`config.mk`:
```
export PLATFORM = asap7
export DESIGN_NAME = vrf_wb_sequencer
export DESIGN_NICKNAME = d
export VERILOG_FILES = /design/src/rtl/vrf_wb_sequencer.sv
export SDC_FILE = /design/constraint.sdc
export NUM_CORES = 1
export LEC_CHECK = 0
export ABC_CLOCK_PERIOD_IN_PS = 610
export BUFFER_PORTS_ARGS = -buffer_cell BUFx4_ASAP7_75t_R
export CAP_MARGIN = 20
export CORE_MARGIN = 2
export CORE_UTILIZATION = 55
export CORNER = WC
export CTS_BUF_LIST = BUFx2_ASAP7_75t_R
export DETAILED_ROUTE_END_ITERATION = 10
export MAX_ROUTING_LAYER = M5
export PLACE_DENSITY = 0.87
export SYNTH_ARGS = -nofsm -noshare
export SYNTH_HDL_FRONTEND = slang
export SYNTH_SLANG_ARGS = --single-unit
```
`constraint.sdc`:
```
# times in ps, capacitances in fF
create_clock -name clk -period 610 [get_ports clk]
set_input_delay 122 -clock clk [delete_from_list [all_inputs] [get_ports clk]]
set_output_delay 122 -clock clk [all_outputs]
set_load 3 [all_outputs]
```
`src/rtl/vrf_wb_sequencer.sv`:
```
// vrf_wb_sequencer
//   Write-side initiator for the banked vector register file. Accepts one
//   writeback command, gathers all of its result slices into a local buffer,
//   then drives the VRF write port for exactly num_slices back-to-back cycles
//   so the VRF's internal write-slice counter steps once per slice.
//
//   Handshakes: a transfer happens on a rising clk edge where valid && ready
//   are both high. valid must not depend on ready. ready is a pure function
//   of the current state (cmd_ready in IDLE, in_ready in FILL), so either
//   side may hold valid high for as many cycles as it needs.
module vrf_wb_sequencer #(
   parameter int LANES      = 4,
   parameter int DATA_WIDTH = 32,
   parameter int NUM_REGS   = 12,
   parameter int MAX_SLICES = 8,
   parameter int ADDR_WIDTH = $clog2(NUM_REGS)
) (
   input  logic                        clk,
   input  logic                        rst,
   input  logic                        cmd_valid,
   output logic                        cmd_ready,
   input  logic [ADDR_WIDTH-1:0]       cmd_vd_addr,
   input  logic [3:0]                  cmd_num_slices,
   input  logic [7:0]                  cmd_vl,
   input  logic [1:0]                  cmd_vsew,
   input  logic                        in_valid,
   output logic                        in_ready,
   input  logic [LANES*DATA_WIDTH-1:0] in_data,
   output logic                        write_en,
   output logic [ADDR_WIDTH-1:0]       vd_addr_o,
   output logic [LANES*DATA_WIDTH-1:0] vd_data,
   output logic [7:0]                  vl_o,
   output logic [1:0]                  vsew_o,
   output logic [3:0]                  max_write_cnt,
   output logic                        busy,
   output logic                        done,
   output logic                        cmd_err,
   output logic [1:0]                  dbg_state
);

   localparam int SLICE_W = LANES * DATA_WIDTH;
   localparam int IW      = (MAX_SLICES > 1) ? $clog2(MAX_SLICES) : 1;
   // Sum width wide enough for addr + num_slices without overflow.
   localparam int SW      = ((ADDR_WIDTH > 4) ? ADDR_WIDTH : 4) + 1;
   localparam logic [SW-1:0] NUM_REGS_W   = SW'(NUM_REGS);
   localparam logic [3:0]    MAX_SLICES_W = 4'(MAX_SLICES);

   typedef enum logic [1:0] {
      IDLE  = 2'd0,
      FILL  = 2'd1,
      DRAIN = 2'd2
   } state_t;

   state_t                 state_q, state_d;
   logic [3:0]             fill_cnt_q;
   logic [3:0]             drain_cnt_q;
   logic [3:0]             num_q;
   logic [ADDR_WIDTH-1:0]  addr_q;
   logic [7:0]             vl_q;
   logic [1:0]             vsew_q;
   logic                   done_q;
   logic                   err_q;
   logic [SLICE_W-1:0]     buf_q [MAX_SLICES];

   logic                   cmd_hs;
   logic                   in_hs;
   logic                   cmd_bad;
   logic                   last_beat;
   logic                   last_drain;
   logic [SW-1:0]          end_reg;

   assign cmd_hs     = cmd_valid && cmd_ready;
   assign in_hs      = in_valid && in_ready;
   assign end_reg    = {{(SW-ADDR_WIDTH){1'b0}}, cmd_vd_addr} +
                       {{(SW-4){1'b0}}, cmd_num_slices};
   assign cmd_bad    = (cmd_num_slices == 4'd0) ||
                       (cmd_num_slices > MAX_SLICES_W) ||
                       (end_reg > NUM_REGS_W);
   assign last_beat  = (fill_cnt_q == num_q - 4'd1);
   assign last_drain = (drain_cnt_q == num_q - 4'd1);

   // Next-state and handshake/write-port control from the current state.
   always_comb begin
      state_d   = state_q;
      cmd_ready = 1'b0;
      in_ready  = 1'b0;
      write_en  = 1'b0;
      case (state_q)
         IDLE: begin
            cmd_ready = 1'b1;
            if (cmd_valid && !cmd_bad) state_d = FILL;
         end
         FILL: begin
            in_ready = 1'b1;
            if (in_valid && last_beat) state_d = DRAIN;
         end
         DRAIN: begin
            write_en = 1'b1;
            if (last_drain) state_d = IDLE;
         end
         default: state_d = IDLE;
      endcase
   end

   // State, command latches, counters and the one-cycle status pulses.
   always_ff @(posedge clk or posedge rst) begin
      if (rst) begin
         state_q     <= IDLE;
         fill_cnt_q  <= 4'd0;
         drain_cnt_q <= 4'd0;
         num_q       <= 4'd0;
         addr_q      <= '0;
         vl_q        <= 8'd0;
         vsew_q      <= 2'd0;
         done_q      <= 1'b0;
         err_q       <= 1'b0;
      end else begin
         state_q <= state_d;
         err_q   <= cmd_hs && cmd_bad;
         done_q  <= (state_q == DRAIN) && last_drain;
         if (cmd_hs && !cmd_bad) begin
            addr_q      <= cmd_vd_addr;
            vl_q        <= cmd_vl;
            vsew_q      <= cmd_vsew;
            num_q       <= cmd_num_slices;
            fill_cnt_q  <= 4'd0;
            drain_cnt_q <= 4'd0;
         end
         if (in_hs) fill_cnt_q <= fill_cnt_q + 4'd1;
         if (write_en) drain_cnt_q <= drain_cnt_q + 4'd1;
      end
   end

   // Slice buffer; contents are don't-care after reset, so no reset here.
   always_ff @(posedge clk) begin
      if (in_hs) buf_q[fill_cnt_q[IW-1:0]] <= in_data;
   end

   assign vd_data       = write_en ? buf_q[drain_cnt_q[IW-1:0]] : '0;
   assign vd_addr_o     = addr_q;
   assign vl_o          = vl_q;
   assign vsew_o        = vsew_q;
   assign max_write_cnt = num_q;
   assign busy          = (state_q != IDLE);
   assign done          = done_q;
   assign cmd_err       = err_q;
   assign dbg_state     = state_q;

endmodule
```
# Yosys cells after proc, flatten, opt, wreduce, memory -nomap -nowiden
# Memories as Yosys holds them, arrays and structs flattened.
# Cells that the tools add are included.
[totals]
input_bits = 150
regBits = 30
mem_count = 1
out_inout_bits = 154
mem_bits_rw = 1024
[op_classes]
reduce_logical = 16
add_sub_neg = 4
n_mux = 13
n_lt_le_gt_ge = 2
n_eq_ne = 7
[mem_list]
columns = ["memory", "depth", "width", "read_ports", "rd_clocked_by_memory_dff", "write_ports", "line_no", "rtl"]
rows = [
  ["buf_q", 8, 128, 1, 0, 1, "63", "logic [SLICE_W-1:0] buf_q [MAX_SLICES];"],
]
[ops]
columns = ["op", "n"]
rows = [
  ["2-to-1 mux 128 bit", 1],
  ["2-to-1 mux 4 bit", 3],
  ["adder 4 x 1 -> 4 bit (second input constant)", 2],
  ["== test 4 bit", 2],
  ["logical AND 1 bit", 7],
  ["2-to-1 mux 2 bit", 3],
  ["inequality test 2 bit (second input constant)", 3],
  ["case mux 2 bit (3 select lines)", 1],
  ["nonzero test 2 bit", 3],
  ["adder 4 x 4 -> 5 bit", 1],
  ["greater-than comparator 5 x 4 -> 1 bit (second input constant)", 1],
  ["2-to-1 mux 1 bit", 5],
  ["greater-than comparator 4 bit (second input constant)", 1],
  ["zero test 4 bit", 1],
  ["subtractor 4 x 1 -> 4 bit (second input constant)", 1],
  ["AND reduction 3 bit", 1],
  ["== test 2 x 1 -> 1 bit (second input constant)", 1],
  ["== test 2 bit (second input constant)", 1],
  ["zero test 2 bit", 1],
  ["logical OR 1 bit", 2],
  ["zero test 1 bit", 1],
]

# Longest topological paths before layout
# Gate-level depths: netlist of the first run.
[logic_depth]
word_depth = 7
ltp_mapped = 8
ltp_nobuf = 5

# Worst setup path after synthesis of the first run
# No wires, ideal clock.
[synth_timing]
kind = "reg-to-output"
from = "register drain_cnt_q[0]"
to = "output vd_data[71]"
path_slack_ps = 82.9
arrival_ps = 405.1
path_buffers = 4
required_time_ps = 488.0
stages_incl_launch_ff = 8
cell_sequence = "DFFASRHQNx1 > BUFx2 > BUFx2 > BUFx2 > OA211x2 > OR3x1 > OA211x2 > BUFx2"
[synth_between]
elab_chain_cells = 2
[synth_lines]
columns = ["item", "line_no", "rtl"]
rows = [
  ["start, declared", "56", "logic [3:0] drain_cnt_q;"],
  ["start signal, assigned", "130", "if (write_en) drain_cnt_q <= drain_cnt_q + 4'd1;"],
  ["memory (8 x 128 bit)", "-", ""],
  ["2-to-1 mux 128 bit", "139", "assign vd_data = write_en ? buf_q[drain_cnt_q[IW-1:0]] : '0;"],
  ["end, declared", "31", "output logic [LANES*DATA_WIDTH-1:0] vd_data,"],
]
# Every way passes these cells.

# Worst setup path after layout of the first run
[layout_timing]
from = "register drain_cnt_q[0]"
to = "output vd_data[63]"
# Same word-level chain as after synthesis.

==> impl_metrics.env, run 1 <==
export IMPL_place_congestion=0.639
export IMPL_fp_row_count=132
export IMPL_grt_overflow=0
export IMPL_grt_max_degree=59
export IMPL_drt_pre_antenna_iters=5
export IMPL_io_pins=304
export IMPL_synth_xor_area_frac=0.00203
export IMPL_finalHoldViolCount=0
export IMPL_synthDistinctLibCells=36
export IMPL_setup_tns_ps=-25712
export IMPL_dpl_hpwl_um=10300
export IMPL_grt_pass1_vias=49464
export IMPL_synthCells=5629
export IMPL_violations="negative setup slack"
export IMPL_worstSetupEndpointType="output port"
export IMPL_p_leak_nw=10800
export IMPL_wire_per_inst_um=2.57
export IMPL_drv_cap=0
export IMPL_fmax_mhz=1210
export IMPL_port_buffers=303
export IMPL_top_usage_layer="M2"
export IMPL_layout_drive_gt1_share=0.388
export IMPL_yosys_area_share_simple=0.252
export IMPL_drtAntennaViolNets=0
export IMPL_synth_seq_area_share=0.435
export IMPL_syn_to_final_growth_pct=19.4
export IMPL_critPathMaxFanout=7
export IMPL_irDropWorstVdd_mv=3.29
export IMPL_cts_tree="built"
export IMPL_p_per_area_nw_per_um2=10000
export IMPL_path_clk_slew_ps=42
export IMPL_cts_max_path_buffers=3
export IMPL_die_h_um=40.0
export IMPL_clkLatencyLatePin_ps=250
export IMPL_ys_warn_count=1
export IMPL_htreeDepth=4
export IMPL_utilization=0.664
export IMPL_fin_crit_ps=824
export IMPL_finalWorstSetupSlack_ps=-214
export IMPL_rsz0062_at_grt="yes"
export IMPL_use_m2=0.290
export IMPL_cts_sinks=1054
export IMPL_async_flop_share=0.0285
export IMPL_avgViaCountPerCell=7.69
export IMPL_critical_path_required_ps=488
export IMPL_start_kind="flop"
export IMPL_outcome="finished with violations"
export IMPL_routed_wl_um=18700
export IMPL_initial_core_util=0.556
export IMPL_final_setup_viol_count=134
export IMPL_syn_cell_area_um2=712
export IMPL_die_area_um2=1600
export IMPL_synth_compound_area_frac=0.223
export IMPL_final_nets=6969
export IMPL_coreArea_um2=1280
export IMPL_drv_slew=0
export IMPL_drt_initial_drc_count=1654
export IMPL_hold_path_class="input pin to flop"
export IMPL_slew_headroom=0.240
export IMPL_grtUsagem4=0.0426
export IMPL_cp_arrival_ps=702
export IMPL_synth_area_per_cell_um2=0.126
export IMPL_synth_seq_cells=1054
export IMPL_worst_pin_slew_ps=243
export IMPL_crit_type="flop to output port"
export IMPL_grt_pass1_wl_um=26900
export IMPL_antenna_cells=0
export IMPL_placed_area_um2=740
export IMPL_synth_flop_cell="DFFHQNx1"
export IMPL_root_buffer="BUFx2"
export IMPL_fp_dieW_um=40.0
export IMPL_synth_fa_ha_area_frac=0
export IMPL_vias=55955
export IMPL_grt_use_m3=0.267
export IMPL_grtUsageTotal=0.167
export IMPL_fin_area_um2=850
export IMPL_numCtsBuffers=185
export IMPL_synth_comb_area_leader="simple AND/OR/NAND/NOR gates"
export IMPL_drcViolationCount=0
export IMPL_fin_crit_sh=1.35
export IMPL_dp_slack_ps=15.3
export IMPL_clock_skew_ps=27.8
[cell usage after synthesis (3+ instances only)]
cell / number / area, um2
DFFHQNx1: 1024 / 299
AO21x1: 825 / 72.2
NOR2x1: 773 / 67.6
NAND2x1: 643 / 56.2
INVx1: 544 / 23.8
OA211x2: 516 / 60.2
BUFx2: 316 / 23.0
OR3x1: 260 / 22.7
OA21x2: 149 / 15.2
AND3x1: 132 / 11.5
BUFx3: 107 / 9.36
AND2x4: 101 / 14.7
AO21x2: 100 / 10.2
AND2x2: 34 / 2.97
DFFASRHQNx1: 30 / 11.4
BUFx6f: 14 / 2.04
BUFx12f: 11 / 2.89
XNOR2x2: 7 / 1.12
AND5x2: 6 / 1.75
AND4x1: 4 / 0.408
BUFx4f: 4 / 0.467
OAI21x1: 4 / 0.467
OR4x1: 4 / 0.408
INVx2: 3 / 0.175
OR2x2: 3 / 0.262
[registers in the layout (all words and copies together), names as in the netlist]
name           cells
vl_o               8
vsew_o             2
cmd_err            1
done               1
vd_addr_o          4
fill_cnt_q         4
max_write_cnt      4
drain_cnt_q        4
buf_q           1024
dbg_state          2
[logic make-up after synthesis]
logic type	Yosys count
buffers and inverters	999
AND/OR/NAND/NOR	1967
XOR/XNOR	9
other	1
flip-flops	1054
AO/OA/AOI/OAI	1599
[cell usage in the layout, fill, tap and decap left out, types with 3 or more instances in the layout]
cell	instances
OR4x1	4
AND3x2	20
BUFx2	1152
OR2x2	3
NAND2x2	11
INVx3	4
BUFx3	26
NAND2x1	632
BUFx12f	81
INVx1	540
OA21x2	149
BUFx4	227
OA211x2	516
NOR2x1	773
INVx4	6
BUFx5	18
OR3x1	260
BUFx10	5
AND3x1	112
XNOR2x2	7
TIEHIx1	30
BUFx6f	148
BUFx16f	6
AO21x2	100
AND2x4	103
AND5x2	6
DFFHQNx1	1024
DFFASRHQNx1	30
INVx5	3
AND2x2	32
OAI21x1	4
AO21x1	825
BUFx4f	30
INVx2	32
AND4x1	4
[metal layers]
layer  vias up  wire length, um
M7           -                0
M6           0                0
M5           0              556
M4         564             2830
M3        4851             9300
M2       29625             6010
M1       20915                -
[through the flow]
| step | total power [mW] | cells | hold WS (ps) |
|---|---|---|---|
| global route | 8.75 | 7272 | -1.60 |
| CTS | 8.31 | 7146 | 0.521 |
| floorplan | 6.68 | 5658 | 95.3 |
| finish | 8.51 | 7272 | 40.2 |
| global placement | 7.02 | 6064 | 97.1 |
| detailed placement | 7.08 | 6064 | 96.8 |
[power by group]
| group | switching (mW) | internal [mW] | total (mW) |
|---|---|---|---|
| logic | 1.54 | 2.26 | 3.80 |
| registers | 0.609 | 3.13 | 3.74 |
| clock network | 0.601 | 0.358 | 0.960 |
[path summary, 6_finish.rpt]
path	end	start	depth (start not counted)	slack, ps
max	vd_data[63]	drain_cnt_q[0]	9	-214
min in group asynchronous	vl_o[5]	rst	7	58
max reg2reg	buf_q[1][105]	dbg_state[0]	8	5
min	buf_q[6][86]	in_data[86]	6	40
max in group asynchronous	dbg_state[0]	rst	7	469
min reg2reg	buf_q[3][81]	buf_q[3][81]	2	97
[critical path, stage by stage (launching register included)]
cell and delay [ps]:
DFFASRHQNx1 94, BUFx6f 40, BUFx10 44, BUFx12f 34, BUFx6f 33, NAND2x1 15, OA211x2 54, OR3x1 47
AND3x1 32, BUFx4 48
[area by class of cell]
| type | instances | area [um2] |
|---|---|---|
| Multi-Input combinational cell | 3575 | 341 |
| Sequential cell | 1054 | 310 |
| Clock inverter | 41 | 3.02 |
| Tie cell | 30 | 1.31 |
| Fill cell | 5148 | 430 |
| Inverter | 547 | 24.1 |
| Tap cell | 331 | 9.65 |
| Timing Repair Buffer | 1426 | 141 |
| Clock buffer | 268 | 19.5 |
[timing repair]
item                        CTS  global route
pin swaps                    44            43
resized for setup           327           164
gates cloned                 45            24
setup buffers                13             3
hold endpoints to repair   1077           372
setup endpoints to repair   136           137
hold buffers                715            99
(Power assumes the default switching activity.)
==> inputs of run 2 (changes only) <==
--- a/config.mk
+++ b/config.mk
@@ -8,13 +8,14 @@
 export ABC_CLOCK_PERIOD_IN_PS = 610
 export BUFFER_PORTS_ARGS = -buffer_cell BUFx4_ASAP7_75t_R
 export CAP_MARGIN = 20
-export CORE_MARGIN = 2
+export CORE_MARGIN = 1
 export CORE_UTILIZATION = 55
 export CORNER = WC
 export CTS_BUF_LIST = BUFx2_ASAP7_75t_R
 export DETAILED_ROUTE_END_ITERATION = 10
 export MAX_ROUTING_LAYER = M5
 export PLACE_DENSITY = 0.87
+export SLEW_MARGIN = 15
 export SYNTH_ARGS = -nofsm -noshare
 export SYNTH_HDL_FRONTEND = slang
 export SYNTH_SLANG_ARGS = --single-unit
==> run 2 against run 1 <==
  * The flow still finishes with violations (negative setup slack)
  * Fmax is essentially flat
  * Sequential share of layout area grew 0.74 points
  * Combinational power shrank 4%
  * Design area shrank 2.0%
  * Routed wire length shrank 11%
  * Clock-buffer cell count shrank 2
  * Critical path depth shrank 2
  * Clock skew shrank 0.42 ps
  * Critical endpoint is now vd_data[117]
  * Largest power group is now registers
==> impl_metrics.env, run 2 (same netlist as run 1, synthesis figures left out) <==
export IMPL_p_leak_nw=10300
export IMPL_start_kind="flop"
export IMPL_fin_crit_ps=825
export IMPL_outcome="finished with violations"
export IMPL_root_buffer="BUFx2"
export IMPL_largest_reg_flops=1024
export IMPL_io_pins=304
export IMPL_rr_worst_depth=9
export IMPL_syn_to_final_growth_pct=17.1
export IMPL_clkPwrFrac=0.114
export IMPL_violations="negative setup slack"
export IMPL_avgViaCountPerCell=7.47
export IMPL_hold_ws_ps=45.9
export IMPL_p_seq_frac=0.448
export IMPL_fp_dieW_um=38.0
export IMPL_p_int_mw=5.66
export IMPL_holdPathEnd="buf_q[0][97]"
export IMPL_fin_crit_sh=1.35
export IMPL_whs_path_depth=6
export IMPL_worstHoldStart="in_data[97]"
export IMPL_final_nets=6887
export IMPL_ff2ff_setup_slack_ps=19
export IMPL_fp_row_count=132
export IMPL_hold_path_class="input pin to flop"
export IMPL_coreArea_um2=1280
export IMPL_cts_tree="built"
export IMPL_dp_cells=6045
export IMPL_rsz0062_at_grt="yes"
export IMPL_grt_max_degree=60
export IMPL_grt_overflow=0
export IMPL_numCtsBuffers=183
export IMPL_setup_tns_ps=-24218
export IMPL_htreeDepth=4
export IMPL_cts_sinks=1054
export IMPL_drcViolationCount=0
export IMPL_worstSetupEndpointType="output port"
export IMPL_cp_arrival_ps=703
export IMPL_antenna_cells=0
export IMPL_placed_area_um2=738
export IMPL_worstSetupStartpoint="drain_cnt_q[0]"
export IMPL_irDropWorstVdd_mv=3.33
export IMPL_total_power_mw=8.31
export IMPL_die_area_um2=1440
export IMPL_port_buffers=303
export IMPL_wire_per_inst_um=2.31
export IMPL_grt_pass1_wl_um=25200
export IMPL_p_sw_frac=0.317
export IMPL_clock_skew_ps=27.4
export IMPL_critical_path_required_ps=488
export IMPL_grt_pass1_vias=49127
export IMPL_fmax_mhz=1210
export IMPL_clkLatencyLatePin_ps=243
export IMPL_drt_pre_antenna_iters=4
export IMPL_slew_headroom=0.254
export IMPL_dp_slack_ps=22.7
export IMPL_vias=53646
export IMPL_stdcell_count=7179
export IMPL_finalHoldViolCount=0
export IMPL_r2r_end="vd_addr_o[0]"
export IMPL_drtAntennaViolNets=0
export IMPL_combPwrFrac=0.438
export IMPL_grtUsageTotal=0.173
export IMPL_crit_type="flop to output port"
export IMPL_p_per_area_nw_per_um2=9970
export IMPL_drv_slew=0
export IMPL_dpl_hpwl_um=9280
export IMPL_utilization=0.651
export IMPL_power_switching_mw=2.64
export IMPL_cts_max_path_buffers=3
export IMPL_finalWorstSetupSlack_ps=-215
export IMPL_critPathMaxFanout=59
export IMPL_drt_initial_drc_count=1173
export IMPL_path_clk_slew_ps=40
export IMPL_most_common_layout_cells="BUFx2, DFFHQNx1, AO21x1"
export IMPL_worst_pin_slew_ps=239
export IMPL_final_setup_viol_count=133
export IMPL_layout_drive_gt1_share=0.380
export IMPL_layout_commonest_cell="BUFx2"
export IMPL_drv_cap=0
export IMPL_initial_core_util=0.556
export IMPL_routed_wl_um=16600
export IMPL_die_h_um=38.0
export IMPL_fin_area_um2=833
export IMPL_place_congestion=0.610
export IMPL_regToRegStartpoint="dbg_state[1]"
==> run 2: final cells by class <==
type / instances / area, um2
clock buffers: 266 / 19.4
multi-input cells: 3575 / 341
fillers: 5232 / 447
tie cells: 30 / 1.31
well taps: 331 / 9.65
clock inverters: 30 / 3.05
repair buffers: 1346 / 125
inverters: 547 / 24.1
flip-flops and latches: 1054 / 310
==> run 2: timing repair <==
action	4_1_cts	5_1_grt
hold buffers	721	85
resized for setup	191	95
endpoints found under the hold margin	1079	350
endpoints found under the setup margin	136	138
pin swaps	9	16
setup buffers	9	10
gates cloned	11	2
==> run 2: worst max-delay path, cell delays in order, from the launching register on <==
cell         delay [ps]
DFFASRHQNx1          91
BUFx10               53
BUFx10               62
NAND2x1              32
OA211x2              65
OR3x1                48
AND3x1               31
BUFx4                44
==> run 2: worst max-delay path by stage <==
stage / to / slack [ps]
floorplan: vd_data[71] / 83
global placement: vd_data[62] / 29
detailed placement: vd_data[81] / 23
CTS: vd_data[81] / -232
global route: vd_data[67] / -266
finish: vd_data[117] / -215
==> run 2: layer usage <==
layer / track usage / share of wire / vias up / wire length [um]
M3: 0.280 / 0.50 / 4031 / 8310
M7: - / 0 / - / 0
M2: 0.305 / 0.34 / 28369 / 5580
M1: - / - / 20740 / -
M5: 0.0270 / 0.029 / 0 / 475
M4: 0.0344 / 0.14 / 506 / 2240
M6: - / 0 / 0 / 0
==> run 2: power by group through the flow <==
stage / sequential [mW] / clock, mW / combinational [mW]
floorplan: 3.72 / 0 / 2.96
global placement: 3.77 / 0 / 3.22
detailed placement: 3.78 / 0 / 3.27
CTS: 3.71 / 0.939 / 3.55
global route: 3.77 / 1.01 / 3.81
finish: 3.73 / 0.944 / 3.64
